## src/rtl/spi_mpu_bridge_if.sv

```systemverilog
// MPU-side bus between the SPI bridge (master) and the graphics core (slave).
// Strobes and byte enables are active low.
interface spi_mpu_bridge_if #(
  parameter int ADDR_WIDTH = 16,
  parameter int DATA_WIDTH = 16
);
  logic                  _mpu_en;
  logic                  _mpu_rd;
  logic                  _mpu_wr;
  logic [1:0]            _mpu_be;
  logic [ADDR_WIDTH-1:0] mpu_addr;
  logic [DATA_WIDTH-1:0] mpu_data_wr;
  logic [DATA_WIDTH-1:0] mpu_data_rd;

  modport master (
    output _mpu_en, _mpu_rd, _mpu_wr, _mpu_be, mpu_addr, mpu_data_wr,
    input  mpu_data_rd
  );

  modport slave (
    input  _mpu_en, _mpu_rd, _mpu_wr, _mpu_be, mpu_addr, mpu_data_wr,
    output mpu_data_rd
  );
endinterface

```

## src/rtl/spi_mpu_bridge.sv

```systemverilog
// SPI mode-0 slave that turns CMD/ADDR/DATA frames into single-cycle accesses
// on the MPU bus. SCK, SS_n and MOSI are oversampled in the clk domain; burst
// transfers auto-increment the word address. Reads are prefetched one word
// ahead so MISO can start each word on its first falling SCK edge.
module spi_mpu_bridge #(
  parameter int ADDR_WIDTH   = 16,
  parameter int DATA_WIDTH   = 16,
  parameter int SYNC_STAGES  = 2,
  parameter int READ_LATENCY = 2
) (
  input  logic             clk,
  input  logic             reset,
  input  logic             spi_sck,
  input  logic             spi_ss_n,
  input  logic             spi_mosi,
  output logic             spi_miso,
  output logic             spi_miso_oe,
  spi_mpu_bridge_if.master mpu
);

  typedef enum logic [2:0] {
    ST_IDLE   = 3'd0,
    ST_CMD    = 3'd1,
    ST_ADDR   = 3'd2,
    ST_WDATA  = 3'd3,
    ST_WSTRB  = 3'd4,
    ST_RFETCH = 3'd5,
    ST_RDATA  = 3'd6
  } state_t;

  // Receive shifter must hold at least the 16-bit address field.
  localparam int SH_W  = (DATA_WIDTH > 16) ? DATA_WIDTH : 16;
  localparam int CNT_W = $clog2(SH_W) + 1;
  localparam int FC_W  = $clog2(READ_LATENCY + 1) + 1;

  localparam logic [CNT_W-1:0] CNT_ZERO  = {CNT_W{1'b0}};
  localparam logic [CNT_W-1:0] CMD_LAST  = CNT_W'(7);
  localparam logic [CNT_W-1:0] ADDR_LAST = CNT_W'(15);
  localparam logic [CNT_W-1:0] WORD_LAST = CNT_W'(DATA_WIDTH - 1);
  localparam logic [FC_W-1:0]  RL_LAST   = FC_W'(READ_LATENCY);

  state_t state_r, state_next_s;

  logic [SYNC_STAGES-1:0] sck_sync_r, ss_sync_r, mosi_sync_r;
  logic sck_prev_r, ss_prev_r;
  logic sck_s, ss_s, mosi_s;
  logic sck_rise_s, sck_fall_s, ss_rise_s, ss_fall_s;

  logic [CNT_W-1:0]      bit_cnt_r;
  logic [SH_W-2:0]       rx_r;
  logic [SH_W-1:0]       rx_next_s;
  logic                  cmd_wr_r;
  logic                  shift_state_s;

  logic                  en_r, rd_r, wr_r;
  logic [1:0]            be_r;
  logic [ADDR_WIDTH-1:0] addr_r;
  logic [DATA_WIDTH-1:0] data_wr_r;

  logic                  fetch_busy_r;
  logic [FC_W-1:0]       fetch_cnt_r;
  logic                  fetch_done_s, fetch_start_s, rd_load_s;
  logic [DATA_WIDTH-1:0] pf_r;
  logic [DATA_WIDTH-1:0] tx_r;
  logic                  miso_r, oe_r;

  // Free-running synchronisers; left unreset so a reset with SS_n already low
  // cannot fabricate a falling edge.
  always_ff @(posedge clk) begin
    sck_sync_r  <= {sck_sync_r[SYNC_STAGES-2:0], spi_sck};
    ss_sync_r   <= {ss_sync_r[SYNC_STAGES-2:0], spi_ss_n};
    mosi_sync_r <= {mosi_sync_r[SYNC_STAGES-2:0], spi_mosi};
    sck_prev_r  <= sck_sync_r[SYNC_STAGES-1];
  end

  // SS_n history; reset to "low" so only a fresh high-to-low edge opens a frame.
  always_ff @(posedge clk) begin
    if (reset) begin
      ss_prev_r <= 1'b0;
    end else begin
      ss_prev_r <= ss_s;
    end
  end

  assign sck_s      = sck_sync_r[SYNC_STAGES-1];
  assign ss_s       = ss_sync_r[SYNC_STAGES-1];
  assign mosi_s     = mosi_sync_r[SYNC_STAGES-1];
  assign sck_rise_s = sck_s & ~sck_prev_r;
  assign sck_fall_s = ~sck_s & sck_prev_r;
  assign ss_rise_s  = ss_s & ~ss_prev_r;
  assign ss_fall_s  = ~ss_s & ss_prev_r;

  assign rx_next_s     = {rx_r, mosi_s};
  assign shift_state_s = (state_r == ST_CMD) || (state_r == ST_ADDR) || (state_r == ST_WDATA);
  assign fetch_done_s  = fetch_busy_r && (fetch_cnt_r == RL_LAST);
  assign rd_load_s     = (state_r == ST_RDATA) && (state_next_s == ST_RDATA) &&
                         sck_fall_s && (bit_cnt_r == CNT_ZERO);
  assign fetch_start_s = ((state_r == ST_ADDR) && (state_next_s == ST_RFETCH)) || rd_load_s;

  // FSM state register.
  always_ff @(posedge clk) begin
    if (reset) begin
      state_r <= ST_IDLE;
    end else begin
      state_r <= state_next_s;
    end
  end

  // Next-state logic; SS_n rising aborts from any state first.
  always_comb begin
    state_next_s = state_r;
    if (ss_rise_s) begin
      state_next_s = ST_IDLE;
    end else begin
      case (state_r)
        ST_IDLE: begin
          if (ss_fall_s) state_next_s = ST_CMD;
          else           state_next_s = ST_IDLE;
        end
        ST_CMD: begin
          if (sck_rise_s && (bit_cnt_r == CMD_LAST)) state_next_s = ST_ADDR;
          else                                       state_next_s = ST_CMD;
        end
        ST_ADDR: begin
          if (sck_rise_s && (bit_cnt_r == ADDR_LAST)) begin
            if (cmd_wr_r) state_next_s = ST_WDATA;
            else          state_next_s = ST_RFETCH;
          end else begin
            state_next_s = ST_ADDR;
          end
        end
        ST_WDATA: begin
          if (sck_rise_s && (bit_cnt_r == WORD_LAST)) state_next_s = ST_WSTRB;
          else                                        state_next_s = ST_WDATA;
        end
        ST_WSTRB:  state_next_s = ST_WDATA;
        ST_RFETCH: begin
          if (fetch_done_s) state_next_s = ST_RFETCH == ST_RFETCH ? ST_RDATA : ST_RFETCH;
          else              state_next_s = ST_RFETCH;
        end
        ST_RDATA:  state_next_s = ST_RDATA;
        default:   state_next_s = ST_IDLE;
      endcase
    end
  end

  // Bit counter, receive shifter and command capture.
  always_ff @(posedge clk) begin
    if (reset) begin
      bit_cnt_r <= CNT_ZERO;
      rx_r      <= {(SH_W-1){1'b0}};
      cmd_wr_r  <= 1'b0;
    end else begin
      if (state_next_s != state_r) begin
        bit_cnt_r <= CNT_ZERO;
      end else if (shift_state_s && sck_rise_s) begin
        bit_cnt_r <= bit_cnt_r + CNT_W'(1);
      end else if ((state_r == ST_RDATA) && sck_fall_s) begin
        bit_cnt_r <= (bit_cnt_r == WORD_LAST) ? CNT_ZERO : bit_cnt_r + CNT_W'(1);
      end
      if (shift_state_s && sck_rise_s) begin
        rx_r <= rx_next_s[SH_W-2:0];
      end
      if ((state_r == ST_CMD) && sck_rise_s && (bit_cnt_r == CNT_ZERO)) begin
        cmd_wr_r <= mosi_s;
      end
    end
  end

  // MPU bus driver: address load, write strobe and the read-fetch window.
  always_ff @(posedge clk) begin
    if (reset) begin
      en_r         <= 1'b1;
      rd_r         <= 1'b1;
      wr_r         <= 1'b1;
      be_r         <= 2'b11;
      addr_r       <= {ADDR_WIDTH{1'b0}};
      data_wr_r    <= {DATA_WIDTH{1'b0}};
      pf_r         <= {DATA_WIDTH{1'b0}};
      fetch_busy_r <= 1'b0;
      fetch_cnt_r  <= {FC_W{1'b0}};
    end else begin
      if ((state_r == ST_ADDR) && ((state_next_s == ST_WDATA) || (state_next_s == ST_RFETCH))) begin
        addr_r <= ADDR_WIDTH'(rx_next_s[15:0]);
      end
      if (state_next_s == ST_WSTRB) begin
        data_wr_r <= rx_next_s[DATA_WIDTH-1:0];
        en_r      <= 1'b0;
        wr_r      <= 1'b0;
        be_r      <= 2'b00;
      end else if (state_r == ST_WSTRB) begin
        en_r   <= 1'b1;
        wr_r   <= 1'b1;
        be_r   <= 2'b11;
        addr_r <= addr_r + ADDR_WIDTH'(1);
      end
      // A fetch runs to completion even if SS_n rises part-way through.
      if (fetch_start_s) begin
        fetch_busy_r <= 1'b1;
        fetch_cnt_r  <= {FC_W{1'b0}};
        en_r         <= 1'b0;
        rd_r         <= 1'b0;
        be_r         <= 2'b00;
      end else if (fetch_done_s) begin
        fetch_busy_r <= 1'b0;
        en_r         <= 1'b1;
        rd_r         <= 1'b1;
        be_r         <= 2'b11;
        pf_r         <= mpu.mpu_data_rd;
        addr_r       <= addr_r + ADDR_WIDTH'(1);
      end else if (fetch_busy_r) begin
        fetch_cnt_r  <= fetch_cnt_r + FC_W'(1);
      end
    end
  end

  // MISO shifter: load from the prefetch buffer at each word start, shift on SCK falling.
  always_ff @(posedge clk) begin
    if (reset) begin
      tx_r   <= {DATA_WIDTH{1'b0}};
      miso_r <= 1'b0;
      oe_r   <= 1'b0;
    end else begin
      oe_r <= (state_next_s == ST_RDATA);
      if (state_next_s != ST_RDATA) begin
        miso_r <= 1'b0;
        tx_r   <= {DATA_WIDTH{1'b0}};
      end else if (rd_load_s) begin
        miso_r <= pf_r[DATA_WIDTH-1];
        tx_r   <= {pf_r[DATA_WIDTH-2:0], 1'b0};
      end else if ((state_r == ST_RDATA) && sck_fall_s) begin
        miso_r <= tx_r[DATA_WIDTH-1];
        tx_r   <= {tx_r[DATA_WIDTH-2:0], 1'b0};
      end
    end
  end

  assign spi_miso        = miso_r;
  assign spi_miso_oe     = oe_r;
  assign mpu._mpu_en     = en_r;
  assign mpu._mpu_rd     = rd_r;
  assign mpu._mpu_wr     = wr_r;
  assign mpu._mpu_be     = be_r;
  assign mpu.mpu_addr    = addr_r;
  assign mpu.mpu_data_wr = data_wr_r;

endmodule

```

## src/flat_wrapper.sv

```systemverilog
// flat-port wrapper written by rule: the top's interface ports become plain ports
module spi_mpu_bridge_flat 
#(
  parameter int ADDR_WIDTH   = 16,
  parameter int DATA_WIDTH   = 16,
  parameter int SYNC_STAGES  = 2,
  parameter int READ_LATENCY = 2
)
  (clk, reset, spi_sck, spi_ss_n, spi_mosi, spi_miso, spi_miso_oe, mpu__mpu_en, mpu__mpu_rd, mpu__mpu_wr, mpu__mpu_be, mpu_mpu_addr, mpu_mpu_data_wr, mpu_mpu_data_rd);
  spi_mpu_bridge_if #(.ADDR_WIDTH(ADDR_WIDTH), .DATA_WIDTH(DATA_WIDTH)) mpu_i ();
  input  logic clk;
  input  logic reset;
  input  logic spi_sck;
  input  logic spi_ss_n;
  input  logic spi_mosi;
  output logic spi_miso;
  output logic spi_miso_oe;
  output wire logic [$bits(mpu_i._mpu_en)-1:0] mpu__mpu_en;
  output wire logic [$bits(mpu_i._mpu_rd)-1:0] mpu__mpu_rd;
  output wire logic [$bits(mpu_i._mpu_wr)-1:0] mpu__mpu_wr;
  output wire logic [$bits(mpu_i._mpu_be)-1:0] mpu__mpu_be;
  output wire logic [$bits(mpu_i.mpu_addr)-1:0] mpu_mpu_addr;
  output wire logic [$bits(mpu_i.mpu_data_wr)-1:0] mpu_mpu_data_wr;
  input wire logic [$bits(mpu_i.mpu_data_rd)-1:0] mpu_mpu_data_rd;
  assign mpu__mpu_en = mpu_i._mpu_en;
  assign mpu__mpu_rd = mpu_i._mpu_rd;
  assign mpu__mpu_wr = mpu_i._mpu_wr;
  assign mpu__mpu_be = mpu_i._mpu_be;
  assign mpu_mpu_addr = mpu_i.mpu_addr;
  assign mpu_mpu_data_wr = mpu_i.mpu_data_wr;
  assign mpu_i.mpu_data_rd = mpu_mpu_data_rd;
  spi_mpu_bridge #(.ADDR_WIDTH(ADDR_WIDTH), .DATA_WIDTH(DATA_WIDTH), .SYNC_STAGES(SYNC_STAGES), .READ_LATENCY(READ_LATENCY)) u_core (.clk(clk), .reset(reset), .spi_sck(spi_sck), .spi_ss_n(spi_ss_n), .spi_mosi(spi_mosi), .spi_miso(spi_miso), .spi_miso_oe(spi_miso_oe), .mpu(mpu_i));
endmodule
```

## config.mk

```make
export PLATFORM = asap7
export DESIGN_NAME = spi_mpu_bridge_flat
export DESIGN_NICKNAME = d
export VERILOG_FILES = /design/src/rtl/spi_mpu_bridge_if.sv /design/src/rtl/spi_mpu_bridge.sv /design/src/flat_wrapper.sv
export SDC_FILE = /design/constraint.sdc
export NUM_CORES = 1
export LEC_CHECK = 0
export ABC_AREA = 1
export BUFFER_PORTS_ARGS = -buffer_cell BUFx2_ASAP7_75t_R
export CELL_PAD_IN_SITES_DETAIL_PLACEMENT = 1
export CELL_PAD_IN_SITES_GLOBAL_PLACEMENT = 2
export CORE_AREA = 1 1 14.5 18
export CORNER = BC
export DETAILED_ROUTE_END_ITERATION = 8
export DIE_AREA = 0 0 15.5 19
export PLACE_DENSITY = 0.79
export SLEW_MARGIN = 15
export SYNTH_ARGS = -nofsm -noshare
export SYNTH_HDL_FRONTEND = slang
export SYNTH_SLANG_ARGS = --single-unit
export TNS_END_PERCENT = 1
```

## constraint.sdc

```tcl
# times in ps, capacitances in fF
create_clock -name clk -period 250 [get_ports clk]
set_input_delay 25 -clock clk [delete_from_list [all_inputs] [get_ports clk]]
set_output_delay 25 -clock clk [all_outputs]
set_load 0.5 [all_outputs]
```

* Word-level counts from Yosys, hierarchy flattened
Cells that the tools add are included.
Operators by class: $add $sub $neg 3, eq/ne operators 15, muxes and demuxes 32, bitwise logic cells 10, reductions and logical operators 28
Operators by type and width (count):
- 16-bit 2-to-1 mux | 7
- 3-bit case mux with 7 select lines | 1
- 3-bit == test, second input constant | 6
- 16-bit by 1-bit adder with 16-bit output, second input constant | 1
- 5-bit 2-to-1 mux | 3
- 3-bit by 2-bit == test with 1-bit output, second input constant | 4
- 1-bit logical AND | 12
- 2-bit 2-to-1 mux | 6
- 3-bit 2-to-1 mux | 4
- 1-bit 2-to-1 mux | 11
- 2-bit nonzero test | 4
- 1-bit NOT | 6
- 2-bit OR reduction | 3
- 5-bit by 1-bit adder with 5-bit output, second input constant | 1
- 5-bit by 3-bit == test with 1-bit output, second input constant | 1
- 5-bit by 4-bit == test with 1-bit output, second input constant | 1
- 5-bit logical NOT | 1
- 1-bit AND | 4
- 1-bit logical OR | 4
- 2-bit AND reduction | 2
- 4-bit nonzero test | 1
- 3-bit by 1-bit adder with 3-bit output, second input constant | 1
- 3-bit by 1-bit == test with 1-bit output, second input constant | 1
- 3-bit logical NOT | 1
- 2 further kinds | 2
Word-level totals: flip-flop bits (word level) 106, output and inout port bits 39, logic and storage cells 109

* Depth between registers and ports, before layout
Gate-level depths: netlist (run 1).
depth in word-level cells 14, mapped depth 15, gate-level depth less buffers 14

* Least setup slack after synthesis (run 1)
OpenSTA, ideal clock, no wires.
path kind register to register, start point register u_core.state_r[2], end point register u_core.tx_r[10], library setup time 15.1 ps, arrival 272.2 ps, data required time 234.9 ps, setup slack -37.3 ps, cell stages (with the launch flop) 12, clock period less this slack 287.3 ps, cell sequence DFFHQNx1 -> INVx2 -> OR3x1 -> AOI21x1 -> NOR2x1 -> NAND2x1 -> NOR2x2 -> NAND3x2 -> INVx1 -> BUFx2 -> AOI21x1 -> OA21x2
Between the ends: cells in the longest elaborated chain, start to end 8, elaborated cells on any way between the ends 18, those cells by class eq/ne: 8; mux: 3; reduce/logical: 7
Ends and longest elaborated chain:
- start, declared | RTL line spi_mpu_bridge.sv:42 | state_t state_r, state_next_s;
- start signal, assigned | RTL line spi_mpu_bridge.sv:105 | state_r <= state_next_s;
- 3-bit == test, or another cell as far along | RTL line spi_mpu_bridge.sv:96, spi_mpu_bridge.sv:115, spi_mpu_bridge.sv:231
- 3-bit case mux with 7 select lines | RTL line spi_mpu_bridge.sv:115 | case (state_r)
- 3-bit 2-to-1 mux | RTL line spi_mpu_bridge.sv:112 | if (ss_rise_s) begin
- 3-bit == test | RTL line spi_mpu_bridge.sv:96 | assign rd_load_s = (state_r == ST_RDATA) && (state_next_s == ST_RDATA) &&
- 1-bit logical AND (2 in a row) | RTL line spi_mpu_bridge.sv:96
- 1-bit logical AND | RTL line spi_mpu_bridge.sv:97 | sck_fall_s && (bit_cnt_r == CNT_ZERO);
- 16-bit 2-to-1 mux or 2-bit nonzero test (tied branches)
- end signal, assigned | RTL line spi_mpu_bridge.sv:227 | tx_r <= {DATA_WIDTH{1'b0}};
- end signal, assigned | RTL line spi_mpu_bridge.sv:230 | tx_r <= {pf_r[DATA_WIDTH-2:0], 1'b0};
- end signal, assigned | RTL line spi_mpu_bridge.sv:233 | tx_r <= {tx_r[DATA_WIDTH-2:0], 1'b0};
- end, declared | RTL line spi_mpu_bridge.sv:64 | logic [DATA_WIDTH-1:0] tx_r;
Parallel ways exist; a longest one is shown, timed or not. A chain may end at the register's enable or synchronous reset.

* Worst setup path after layout (run 1)
start point register u_core.bit_cnt_r[1], end point register u_core.addr_r[3] (netlist: u_core.mpu.mpu_addr[3])
Between the ends: cells in the longest elaborated chain, start to end 13, elaborated cells on any way between the ends 26, those cells by class eq/ne: 6; mux: 10; reduce/logical: 10
Ends and longest elaborated chain:
- start, declared | RTL line spi_mpu_bridge.sv:49 | logic [CNT_W-1:0] bit_cnt_r;
- start signal, assigned | RTL line spi_mpu_bridge.sv:157 | bit_cnt_r <= bit_cnt_r + CNT_W'(1);
- start signal, assigned | RTL line spi_mpu_bridge.sv:159 | bit_cnt_r <= (bit_cnt_r == WORD_LAST) ? CNT_ZERO : bit_cnt_r + CNT_W'(1);
- 5-bit by 4-bit == test with 1-bit output or 5-bit by 3-bit == test with 1-bit output (tied branches) | RTL line spi_mpu_bridge.sv:125, spi_mpu_bridge.sv:133, spi_mpu_bridge.sv:121
- 1-bit logical AND (on tied branches) | RTL line spi_mpu_bridge.sv:125, spi_mpu_bridge.sv:133, spi_mpu_bridge.sv:121
- 3-bit 2-to-1 mux, or another cell as far along | RTL line spi_mpu_bridge.sv:133 | if (sck_rise_s && (bit_cnt_r == WORD_LAST)) state_next_s = ST_WSTRB;
- 3-bit case mux with 7 select lines | RTL line spi_mpu_bridge.sv:115
- 3-bit 2-to-1 mux | RTL line spi_mpu_bridge.sv:112
- 3-bit by 2-bit == test with 1-bit output or 3-bit == test (tied branches) | RTL line spi_mpu_bridge.sv:183, spi_mpu_bridge.sv:98
- 1-bit logical OR | RTL line spi_mpu_bridge.sv:183 | if ((state_r == ST_ADDR) && ((state_next_s == ST_WDATA) || (state_next_s == ST_RFETCH))) begin
- 1-bit logical AND | RTL line spi_mpu_bridge.sv:183
- 16-bit 2-to-1 mux | RTL line spi_mpu_bridge.sv:183
- 16-bit 2-to-1 mux | RTL line spi_mpu_bridge.sv:191 | end else if (state_r == ST_WSTRB) begin
- 16-bit 2-to-1 mux | RTL line spi_mpu_bridge.sv:186 | if (state_next_s == ST_WSTRB) begin
- 16-bit 2-to-1 mux | RTL line spi_mpu_bridge.sv:204 | end else if (fetch_done_s) begin
- 16-bit 2-to-1 mux * | RTL line spi_mpu_bridge.sv:198 | if (fetch_start_s) begin
- end signal, assigned | RTL line spi_mpu_bridge.sv:184 | addr_r <= ADDR_WIDTH'(rx_next_s[15:0]);
- end signal, assigned | RTL line spi_mpu_bridge.sv:195 | addr_r <= addr_r + ADDR_WIDTH'(1);
- end signal, assigned | RTL line spi_mpu_bridge.sv:210 | addr_r <= addr_r + ADDR_WIDTH'(1);
- end, declared | RTL line spi_mpu_bridge.sv:57 | logic [ADDR_WIDTH-1:0] addr_r;
Every way passes the cells marked *; elsewhere a longest branch is shown, timed or not.

==> summary.md, run 1 <==
| Metric | Value |
|---|---|
| Routed wl M3 | between 800 and 900 um |
| Setup CP Type | reg2reg |
| Iter 0 DRT Violations | 50 |
| Vias | between 5000 and 6000 |
| Post-Syn Area | 77.39 sq um |
| Fillers | roughly 1400 |
| Area of the multi-input gates | 41.52 sq um |
| CTS root buf | BUFx4 |
| Average cell area after synthesis | 0.1288 sq um |
| Top sig layer | M5 |
| Failing checks | negative setup slack |
| DR vias/cell | approximately 6.0 |
| Vias in the first global route | 5615 |
| Area growth, synth to finish | 24.36% |
| Number of remaining DRC errors | 0 |
| Clk buf depth | 2 |
| Pwr dens | between 10000 and 15000 nW/um^2 |
| Net Sw Frac | 23.81% |
| # setup viols final | 58 |
| Dpl cell area | a little under 90 sq um |
| Placed wire-length estimate | ~1.2 mm |
| Post-synth net total | slightly above 600 |
| Post-layout min period | 265.9 ps |
| Worst EP arrival | 304 ps |
| CTS HTree Levels | 3 |
| Synthesized flop and latch total | 104 |
| Reg2reg setup slack | -16 ps |
| Synth cell types | 29 |
| Overflow after GRT | 0 |
| CTS tree | built |
| Crit end category | flop |
| Clk slew on worst S/H paths | 25 ps |
| Crit path launch type | flop |
| GR Util All Layers | 6.821% |
| NumNets Final | between 700 and 800 |
| Final period util | 106.4% |
| Register area | 30.36 sq um |
| GP Congestion | 0.5678 |
| Final antenna-violating net count | 0 |
| WL per Instance | 1.808 um |
| Synth warn | 1 |
| Rows | 62 |
| Critical path origin | u_core.bit_cnt_r[1] |
| Core Region | 225.1 sq um |
| Wl on M2 | around 640 um |
| Async SR Flop Fraction | 0% |
| Slew Viols, Final | 0 |
| CP required | 288 ps |
| Die Y | 19 um |
| Tightest Hold Check Type | in2reg |
| Internal power | 0.8643 mW |
| Endpoints failing hold | 0 |
| CTS buffer count | 9 |
| Die ar. | 294.5 sq um |
| Final Hold Slack | 3.530 ps |
| Max cap viols | 0 |
| Worst-margin pin slew | approximately 110 ps |
| Fin Clk Skew | 4.013 ps |
| Worst setup margin | -15.92 ps |
| Largest net degree at the start of global routing | 53 |
| Clock network power share | 40.2% |
| Tot Pwr | 1.134 mW |
| M4 WL post-DR | around 60 um |
| Status | finished, violations left |
| Synthesized instance count | 601 |
| Ys flop type | DFFHQNx1 |
| Post-route insts no fill | 875 |
| Reg2reg end | u_core.mpu.mpu_addr[3] |
| Clk Latency, worst-skew pair | 52 ps |
| Final Cell Area | 96.24 sq um |
| Antenna diode count | 0 |
| Sink Count | 104 |
| Sequential cell area fraction in the yosys report | 39.19% |
| Most frequent cells in the layout | DFFHQNx1, BUFx2, OA21x2 |
| Worst slew margin | 65.88% |
| RSZ-0062 raised after global routing | true |
| Sequential power share | around 55% |
| First-pass GRT wire length | 2.639 mm |
| Worst R2R Start | u_core.bit_cnt_r[1] |
| Critical path capture point | u_core.mpu.mpu_addr[3] |
| Psw | 0.2702 mW |
| Share of post-route cells with drive strength above 1 | a little under half |
| Drt pass-1 iters | 3 |
| IO Port Bufs | 59 |
| Final wirelength | 1.582 mm |
| CP max FO | 6 |
| Combinational cell fraction of total power | ~4.6% |
| Starting density of the core | 34.38% |
| Setup_tns | -413.5 ps |
| Inst Count DP | between 800 and 900 |
| R2R cell count | 15 |
| Io pins | 60 |
| Max Freq | about 3.8 GHz |
| Max IR drop VDD | about 3.7 mV |
| Leakage | 71.37 nW |
| Die Span X | around 16 um |
| Commonest non-fill, non-tap cell in the layout | DFFHQNx1 |
[final cells by class]
| type | count | share of cell area, % |
|---|---|---|
| inverter | 82 | 3.878 |
| timing repair buffer | 165 | 15.04 |
| multi-input combinational | 384 | 43.14 |
| clock buffer | 12 | 1.939 |
| tap | 124 | 3.757 |
| clock inverter | 4 | 0.6969 |
| sequential | 104 | 31.54 |
[cells by family (layout without fill, tap and decap cells)]
kind of cell / after synthesis / in the layout / synth area share [%]
flip-flops: 104 / 104 / 39.19
XOR/XNOR: 17 / 17 / 3.523
AO/OA/AOI/OAI: 178 / 178 / 24.60
buffers and inverters: 113 / 263 / 8.063
AND/OR/NAND/NOR: 189 / 189 / 24.62
[power by group through the flow]
stage	Sequential, mW	Clock, mW	Combinational, mW
2_1_floorplan	0.653	0	0.0267
3_3_place_gp	0.652	0	0.0399
3_5_place_dp	0.652	0	0.0403
4_1_cts	0.627	0.462	0.0500
5_1_grt	0.627	0.480	0.0545
6_report	0.627	0.456	0.0519
[stage by stage]
step / util [%] / worst slack, ps
after floorplan: - / -36.22
after detailed placement: 39.45 / -15.48
after CTS: 42.39 / -15.74
after global routing: 42.76 / -28.15
after global placement: 39.45 / -10.37
final: 42.76 / -15.92
[Yosys cell counts (2+ instances only)]
cell      instances  area share, %
AND2x2           14            1.6
AND3x1           11            1.2
AO21x1           23            2.6
AOI21x1          48            7.2
BUFx2            24            2.3
BUFx3             5           0.57
DFFHQNx1        104             39
INVx1            78            4.4
INVx2             4           0.30
NAND2x1          61            6.9
NAND2x2          15            2.8
NAND3x1           8            1.7
NAND3x2           2           0.75
NOR2x1           64            7.2
NOR2x2            3           0.57
NOR3x1            5            1.0
OA211x2          17            2.6
OA21x2           78             10
OAI21x1          10            1.5
OR3x1             2           0.23
OR4x1             2           0.26
XNOR2x2           3           0.62
XOR2x2           14            2.9
[worst max-delay path, cell delays in order (launching register included)]
cell and delay, ps:
DFFHQNx1 44, NOR2x1 17, NAND2x2 17, NOR2x2 14, NAND2x2 13, INVx2 6
NOR2x1 11, NAND2x1 13, NOR2x2 13, NAND3x2 11, NAND2x2 12, OAI21x1 18
NOR2x2 21, BUFx6f 20, NAND2x1 9, AOI21x1 8
[routing by layer]
| layer | track usage [%] | up-vias |
|---|---|---|
| M4 | 1.560 | 51 |
| M7 | 0 | - |
| M1 | - | 2211 |
| M6 | 0 | 0 |
| M3 | 14.52 | 124 |
| M5 | 2.908 | 0 |
| M2 | 14.10 | 2879 |
[repair_timing]
action                                  4_1_cts  5_1_grt
gates resized for setup                      25        4
endpoints found under the hold margin        19        7
hold buffers                                 25        7
endpoints found under the setup margin       65       71
pin swaps                                    25       27
setup buffers                                10        1
gates cloned                                  3        0
[registers in the layout, indices dropped and copies added (netlist names), 2 cells and up]
signal,cells
u_core.state_r,3
u_core.ss_sync_r,2
u_core.mpu.mpu_data_wr,16
u_core.sck_sync_r,2
u_core.mosi_sync_r,2
u_core.fetch_cnt_r,3
u_core.mpu.mpu_addr,16
u_core.pf_r,16
u_core.tx_r,15
u_core.rx_r,15
u_core.bit_cnt_r,5
[worst min-delay path by stage]
| stage | from | endpoint | cells after the start |
|---|---|---|---|
| after floorplan | spi_mosi | u_core.mosi_sync_r[0] | 0 |
| after global placement | spi_mosi | u_core.mosi_sync_r[0] | 1 |
| after detailed placement | spi_mosi | u_core.mosi_sync_r[0] | 1 |
| after CTS | mpu_mpu_data_rd[8] | u_core.pf_r[8] | 3 |
| after global routing | mpu_mpu_data_rd[0] | u_core.pf_r[0] | 3 |
| final | mpu_mpu_data_rd[4] | u_core.pf_r[4] | 3 |
Power figures use the tool's default switching activity.
==> run 2: changes to the inputs <==
- ABC_AREA: 1 -> 0
- CORE_AREA: 1 1 14.5 18 -> 1 1 14.2 17.7
- DIE_AREA: 0 0 15.5 19 -> 0 0 15.2 18.7
- PLACE_DENSITY: 0.79 -> 0.8
==> summary.md, run 2 <==
| Metric | Value |
|---|---|
| Crit path launch type | flop (unchanged) |
| Crit-path max cell delay | 49 ps (was 44 ps) |
| Ys flop type | DFFHQNx1 (unchanged) |
| Max Freq | 4.086 GHz (was 3.761 GHz) |
| CTS tree | built (unchanged) |
| Commonest non-fill, non-tap cell in the layout | DFFHQNx1 (unchanged) |
| Crit end category | flop (unchanged) |
| Post-synth net total | 602 (was 622) |
| Largest net degree at the start of global routing | 45 (was 53) |
| Synth cell types | 33 (was 29) |
| Sink Count | 104 (unchanged) |
| RSZ-0062 raised after global routing | true (unchanged) |
| Final wirelength | 1.662 mm (was 1.582 mm) |
| Endpoints failing hold | 0 (unchanged) |
| Leakage | 61.94 nW (was 71.37 nW) |
| NumNets Final | 716 (was 767) |
| Async SR Flop Fraction | 0% (unchanged) |
| # setup viols final | 0 (was 58) |
| Top cell type's share of synthesized area | 40.51% (was 39.19%) |
| Net Sw Frac | 25.05% (was 23.81%) |
| Drt pass-1 iters | 4 (was 3) |
| Sequential power share | 60.8% (was 55.3%) |
| Reg2reg setup slack | 5 ps (was -16 ps) |
| Final antenna-violating net count | 0 (unchanged) |
| Dpl cell area | 84.16 sq um (was 88.81 sq um) |
| Most frequent cells in the layout | DFFHQNx1, OA211x2, BUFx2 (was DFFHQNx1, BUFx2, OA21x2) |
| Setup_tns | 0 ps (was -413.5 ps) |
| Post-layout min period | 244.7 ps (was 265.9 ps) |
| Internal power | 0.7753 mW (was 0.8643 mW) |
| GR Util M4 | 1.540% (was 1.560%) |
| WL per Instance | 2.022 um (was 1.808 um) |
| Fraction of synthesized cell area in xor and xnor cells | 1.286% (was 3.523%) |
| Die ar. | 284.2 sq um (was 294.5 sq um) |
| Psw | 0.2591 mW (was 0.2702 mW) |
| CP required | 300 ps (was 288 ps) |
| Share of post-route cells with drive strength above 1 | 42.71% (was 45.81%) |
| Most numerous cell in the Yosys netlist | DFFHQNx1 (unchanged) |
| GR Util All Layers | 7.226% (was 6.821%) |
| Die Span X | 15.20 um (was 15.50 um) |
| Worst-margin pin slew | 74.87 ps (was 109.2 ps) |
| Largest family of logic cells by synthesized area | compound AO/OA/AOI/OAI gates (was simple AND/OR/NAND/NOR gates) |
| CP most frequent cell | AO21x2 |
| Simple-Gate Fraction of Synth Area | 20.41% (was 24.62%) |
| Leading area contributor after synthesis | DFFHQNx1 (unchanged) |
| Iter 0 DRT Violations | 128 (was 50) |
| Final period util | 97.90% (was 106.4%) |
| M2 Track Usage GR | 16.28% (was 14.10%) |
| Number of remaining DRC errors | 0 (unchanged) |
| Starting density of the core | 34.64% (was 34.38%) |
| Worst slack, placed | 0.3295 ps (was -15.48 ps) |
| Worst EP arrival | 295 ps (was 304 ps) |
| Clk Latency, worst-skew pair | 51 ps (was 52 ps) |
| Fin Clk Skew | 4.723 ps (was 4.013 ps) |
| Combinational cell fraction of total power | 4.8% (was 4.6%) |
| Worst setup margin | 5.255 ps (was -15.92 ps) |
| Crit-path slowest cell | DFFHQNx2 (was DFFHQNx1) |
| Rows | 61 (was 62) |
| CTS root buf | BUFx4 (unchanged) |
| Setup CP Type | reg2reg (unchanged) |
| Synth warn | 1 (unchanged) |
| Placed wire-length estimate | 1.204 mm (was 1.168 mm) |
| Tightest Hold Check Type | in2reg (unchanged) |
| Overflow after GRT | 0 (unchanged) |
| GR peak layer | M2 (was M3) |
| Final Cell Area | 88.88 sq um (was 96.24 sq um) |
| Clock network power share | 34.4% (was 40.2%) |
| Tot Pwr | 1.034 mW (was 1.134 mW) |
| Slew Viols, Final | 0 (unchanged) |
| Compound-gate portion of the synthesized area | 28.50% (was 24.60%) |
| CP cell instances | NOR2x1 -> AND5x2 -> AND5x1 -> AOI21x1 -> AO21x2 -> BUFx3 -> AO32x1 -> AO21x2 (was NOR2x1 -> NAND2x2 -> NOR2x2 -> NAND2x2 -> INVx2 -> NOR2x1 -> NAND2x1 -> NOR2x2 -> NAND3x2 -> NAND2x2 -> OAI21x1 -> NOR2x2 -> BUFx6f -> NAND2x1 -> AOI21x1) |
| Worst slew margin | 76.60% (was 65.88%) |
| IO Port Bufs | 59 (unchanged) |
| Max IR drop VDD | 3.013 mV (was 3.721 mV) |
| Clk buf depth | 2 (unchanged) |
| CTS HTree Levels | 3 (unchanged) |
| Sequential cell area fraction in the yosys report | 40.51% (was 39.19%) |
| CP max FO | 15 (was 6) |
| Antenna diode count | 0 (unchanged) |
| Top cell types by occurrence after synthesis | DFFHQNx1, OA211x2, INVx1 (was DFFHQNx1, INVx1, OA21x2) |
| Synthesized flop and latch total | 104 (unchanged) |
| DR vias/cell | 6.820 (was 6.017) |
| First-pass GRT wire length | 2.665 mm (was 2.639 mm) |
| Core Region | 216.1 sq um (was 225.1 sq um) |
| Status | finished clean (was finished, violations left) |
| Synthesized instance count | 581 (was 601) |
| Vias in the first global route | 5466 (was 5615) |
| Average cell area after synthesis | 0.1288 sq um (about the same) |
| Vias | 5606 (was 5265) |
| Ranking of synthesized cells by area | DFFHQNx1, OA211x2, NAND2x1, AO21x1, INVx1 (was DFFHQNx1, OA21x2, AOI21x1, NOR2x1, NAND2x1) |
| Die Y | 18.70 um (was 19 um) |
| Post-Syn Area | 74.85 sq um (was 77.39 sq um) |
| Area growth, synth to finish | 18.74% (was 24.36%) |
| Adder-Cell Fraction of Synth Area | 0% (unchanged) |
| Pwr dens | 11640 nW/um^2 (was 11790 nW/um^2) |
| Max cap viols | 0 (unchanged) |
| Io pins | 60 (unchanged) |
| Clk slew on worst S/H paths | 25 ps (about the same) |
| M3 global-route usage | 15.17% (was 14.52%) |
| GP Congestion | 0.5787 (was 0.5678) |
| CTS buffer count | 9 (unchanged) |
[run 2: cell count changes after synthesis, moves of 15 or more]
cell | before | now
OA211x2 | 17 | 93
OA21x2 | 78 | 3
NOR2x1 | 64 | 16
AOI21x1 | 48 | 2
AO21x1 | 23 | 39
NAND2x2 | 15 | 0
[run 2: layout make-up]
class / instances / area (sq um)
Fill cell: 1351 / 127.2
Multi-Input combinational cell: 359 / 37.70
Sequential cell: 104 / 30.34
Timing Repair Buffer: 143 / 11.75
Tap cell: 122 / 3.558
Inverter: 78 / 3.455
Clock buffer: 12 / 1.225
Clock inverter: 4 / 0.8456
[run 2: cell families (layout without fill, tap and decap cells)]
kind of cell              count (synthesis)  in the layout
AOI/OAI and AO/OA                       188            189
xor gates and xnor gates                  6              6
buffers and inverters                   119            237
DFF                                     104            104
and+or+nand+nor                         164            164
[run 2: worst max-delay path, delay by kind of cell (launching register included)]
| kind | cells | cell delay (ps) |
|---|---|---|
| flip-flops | 1 | 49 |
| AO/OA/AOI/OAI | 4 | 87 |
| AND/OR/NAND/NOR | 3 | 81 |
| buffers and inverters | 1 | 24 |
[run 2: final timing paths]
check / startpoint / cells past startpoint / end
max reg2reg: u_core.bit_cnt_r[0] / 8 / u_core.mpu.mpu_addr[10]
min reg2reg: u_core.sck_sync_r[0] / 1 / u_core.sck_sync_r[1]
min: mpu_mpu_data_rd[12] / 3 / u_core.pf_r[12]
max: u_core.bit_cnt_r[0] / 8 / u_core.mpu.mpu_addr[10]
[run 2: per-layer routing]
| metal | vias to the layer above | routed length, um |
|---|---|---|
| M1 | 2265 | - |
| M2 | 3072 | 677 |
| M3 | 221 | 845 |
| M4 | 48 | 90 |
| M5 | 0 | 47 |
| M6 | 0 | 0 |
| M7 | - | 0 |
[run 2: through the flow]
| stage | utilization [%] | cells | hold slack [ps] |
|---|---|---|---|
| 2_1_floorplan | - | 581 | 15.80 |
| 3_3_place_gp | 38.94 | 772 | 26.84 |
| 3_5_place_dp | 38.94 | 772 | 26.81 |
| 4_1_cts | 40.77 | 814 | 2.165 |
| 5_1_grt | 41.13 | 822 | 0.06502 |
| 6_report | 41.13 | 822 | 2.909 |
[run 2: power groups by stage]
stage          clock network [mW]  registers (mW)  logic [mW]
6_report                    0.356           0.629      0.0500
5_1_grt                     0.378           0.629      0.0526
4_1_cts                     0.361           0.629      0.0498
3_5_place_dp                    0           0.655      0.0408
3_3_place_gp                    0           0.655      0.0403
2_1_floorplan                   0           0.654      0.0262
[run 2: what timing repair did]
action | 4_1_cts | 5_1_grt
setup endpoints to repair | 0 | 26
endpoints found under the hold margin | 21 | 1
setup buffers | 0 | 6
hold buffers | 26 | 1
resized for setup | 0 | 2
==> run 3: changes to the inputs <==
- CORE_AREA: 1 1 14.2 17.7 -> 1 1 15.8 16
- DIE_AREA: 0 0 15.2 18.7 -> 0 0 16.8 17
- PLACE_DENSITY: 0.8 -> 0.79
- SKIP_LAST_GASP: not set -> 1
==> summary.md, run 3 (synthesis gave the netlist of run 2 again) <==
| Metric | Value |
|---|---|
| Status | finished clean (unchanged) |
| CP required | 300 ps (about the same) |
| First-pass GRT wire length | 2.592 mm (was 2.665 mm) |
| CP cell instances | OR3x1 -> OR5x1 -> AO31x2 -> BUFx3 -> OA211x2 -> OA211x2 -> AO21x1 -> AO211x2 (was NOR2x1 -> AND5x2 -> AND5x1 -> AOI21x1 -> AO21x2 -> BUFx3 -> AO32x1 -> AO21x2) |
| Most frequent cells in the layout | DFFHQNx1, OA211x2, BUFx2 (unchanged) |
| Starting density of the core | 34.19% (was 34.64%) |
| Final wirelength | 1.620 mm (was 1.662 mm) |
| CTS HTree Levels | 3 (unchanged) |
| NumNets Final | 716 (unchanged) |
| Final period util | 98.96% (was 97.90%) |
| WL per Instance | 2.002 um (was 2.022 um) |
| Crit end category | flop (unchanged) |
| Die Span X | 16.80 um (was 15.20 um) |
| GR peak layer | M2 (unchanged) |
| Delay-heaviest family, CP | compound AO/OA/AOI/OAI gates (unchanged) |
| HP Start | mpu_mpu_data_rd[4] (was mpu_mpu_data_rd[12]) |
| Area growth, synth to finish | 18.11% (was 18.74%) |
| GR Util M4 | 1.677% (was 1.540%) |
| Rows | 55 (was 61) |
| Drt pass-1 iters | 4 (unchanged) |
| Commonest non-fill, non-tap cell in the layout | DFFHQNx1 (unchanged) |
| Share of post-route cells with drive strength above 1 | 42.92% (was 42.71%) |
| Crit path launch type | flop (unchanged) |
| Worst EP arrival | 297 ps (was 295 ps) |
| GR Util All Layers | 6.957% (was 7.226%) |
| Setup CP Type | reg2reg (unchanged) |
| Util after Layout | 40.39% (was 41.13%) |
| Slew Viols, Final | 0 (unchanged) |
| Clk Latency, worst-skew pair | 52 ps (was 51 ps) |
| Max cap viols | 0 (unchanged) |
| Overflow after GRT | 0 (unchanged) |
| Pwr dens | 11560 nW/um^2 (was 11640 nW/um^2) |
| Fin Clk Skew | 4.531 ps (was 4.723 ps) |
| M3 global-route usage | 13.80% (was 15.17%) |
| RSZ-0062 raised after global routing | true (unchanged) |
| Post-route insts no fill | 809 (was 822) |
| Reg2reg setup slack | 3 ps (was 5 ps) |
| Vias in the first global route | 5437 (was 5466) |
| Vias | 5502 (was 5606) |
| Number of remaining DRC errors | 0 (unchanged) |
| Max Freq | 4.042 GHz (was 4.086 GHz) |
| Final Hold Slack | 2.575 ps (was 2.909 ps) |
| Core Region | 218.9 sq um (was 216.1 sq um) |
| Clk buf depth | 2 (unchanged) |
| Die Y | 17 um (was 18.70 um) |
| Antenna diode count | 0 (unchanged) |
| Worst-margin pin slew | 70.92 ps (was 74.87 ps) |
| IO Port Bufs | 59 (unchanged) |
| Placed wire-length estimate | 1.202 mm (was 1.204 mm) |
| CP max FO | 6 (was 15) |
| Die ar. | 285.6 sq um (was 284.2 sq um) |
| Crit path buffers/inverters | 1 (unchanged) |
| Reg2reg end | u_core.mpu.mpu_addr[12] (was u_core.mpu.mpu_addr[10]) |
| Sink Count | 104 (unchanged) |
| Max IR drop VDD | 2.543 mV (was 3.013 mV) |
| Clk slew on worst S/H paths | 26 ps (was 25 ps) |
| Hold EP | u_core.pf_r[4] (was u_core.pf_r[12]) |
| R2R cell count | 8 (unchanged) |
| Worst slew margin | 77.84% (was 76.60%) |
| CTS buffer count | 9 (unchanged) |
| GP Congestion | 0.5846 (was 0.5787) |
| CTS tree | built (unchanged) |
| CTS root buf | BUFx4 (unchanged) |
| CP most frequent cell | OA211x2 (was AO21x2) |
| Endpoints failing hold | 0 (unchanged) |
| Worst R2R Start | u_core.bit_cnt_r[0] (unchanged) |
| # setup viols final | 0 (unchanged) |
| Tot Pwr | 1.022 mW (was 1.034 mW) |
| DR vias/cell | 6.801 (was 6.820) |
| Crit-path slowest cell | DFFHQNx2 (unchanged) |
| M2 Track Usage GR | 16.46% (was 16.28%) |
| Dpl cell area | 84.01 sq um (was 84.16 sq um) |
| Final Cell Area | 88.41 sq um (was 88.88 sq um) |
| Largest net degree at the start of global routing | 46 (was 45) |
| Crit-path max cell delay | 50 ps (was 49 ps) |
| Leakage | 62.45 nW (was 61.94 nW) |
| Iter 0 DRT Violations | 158 (was 128) |
| Post-layout min period | 247.4 ps (was 244.7 ps) |
| Inst Count DP | 761 (was 772) |
| Final antenna-violating net count | 0 (unchanged) |
| Io pins | 60 (unchanged) |
| Tightest Hold Check Type | in2reg (unchanged) |
| Hold depth | 3 (unchanged) |
## run 3: through the flow
stage | setup slack, ps | TNS, ps
2_1_floorplan | 0.1881 | 0
3_3_place_gp | 4.424 | 0
3_5_place_dp | 0.4578 | 0
4_1_cts | 1.145 | 0
5_1_grt | -0.09576 | -0.09576
6_report | 2.594 | 0
## run 3: worst max path at each step
stage                         from                    endpoint  slack, ps  depth (start not counted)
6_report       u_core.bit_cnt_r[0]     u_core.mpu.mpu_addr[12]          3                          8
5_1_grt        u_core.bit_cnt_r[0]  u_core.mpu.mpu_data_wr[12]       -0.1                          8
4_1_cts        u_core.bit_cnt_r[0]  u_core.mpu.mpu_data_wr[10]          1                          8
3_5_place_dp   u_core.bit_cnt_r[2]  u_core.mpu.mpu_data_wr[10]        0.5                          8
3_3_place_gp     u_core.state_r[1]   u_core.mpu.mpu_data_wr[8]          4                         10
2_1_floorplan  u_core.bit_cnt_r[0]     u_core.mpu.mpu_addr[14]        0.2                          8
## run 3: repair_timing
| action | CTS | global route |
|---|---|---|
| gates resized for setup | 0 | 5 |
| hold endpoints to repair | 21 | 3 |
| setup buffers | 0 | 4 |
| hold buffers | 26 | 3 |
| endpoints found under the setup margin | 0 | 23 |
## run 3: metal layers
| layer | vias to the layer above | routed length [um] |
|---|---|---|
| M2 | 2997 | 720 |
| M5 | 0 | 42 |
| M1 | 2261 | - |
| M7 | - | 0 |
| M6 | 0 | 0 |
| M3 | 203 | 767 |
| M4 | 41 | 90 |
## run 3: tightest hold or removal path: cells and delay by family
family	cells	cell delay, ps
AOI/OAI and AO/OA	1	21
buffers and inverters	2	22
## run 3: layout make-up
| class | count | area, sq um |
|---|---|---|
| Clock buffer | 10 | 1.035 |
| Clock inverter | 5 | 0.7144 |
| Fill cell | 1367 | 130.5 |
| Inverter | 78 | 3.455 |
| Multi-Input combinational cell | 358 | 37.60 |
| Sequential cell | 104 | 30.36 |
| Tap cell | 110 | 3.208 |
| Timing Repair Buffer | 144 | 12.04 |
## run 3: power by group
part,switching (mW),internal [mW],total (mW)
clock network,0.230,0.113,0.344
registers,0.00395,0.625,0.629
logic,0.0249,0.0250,0.0499
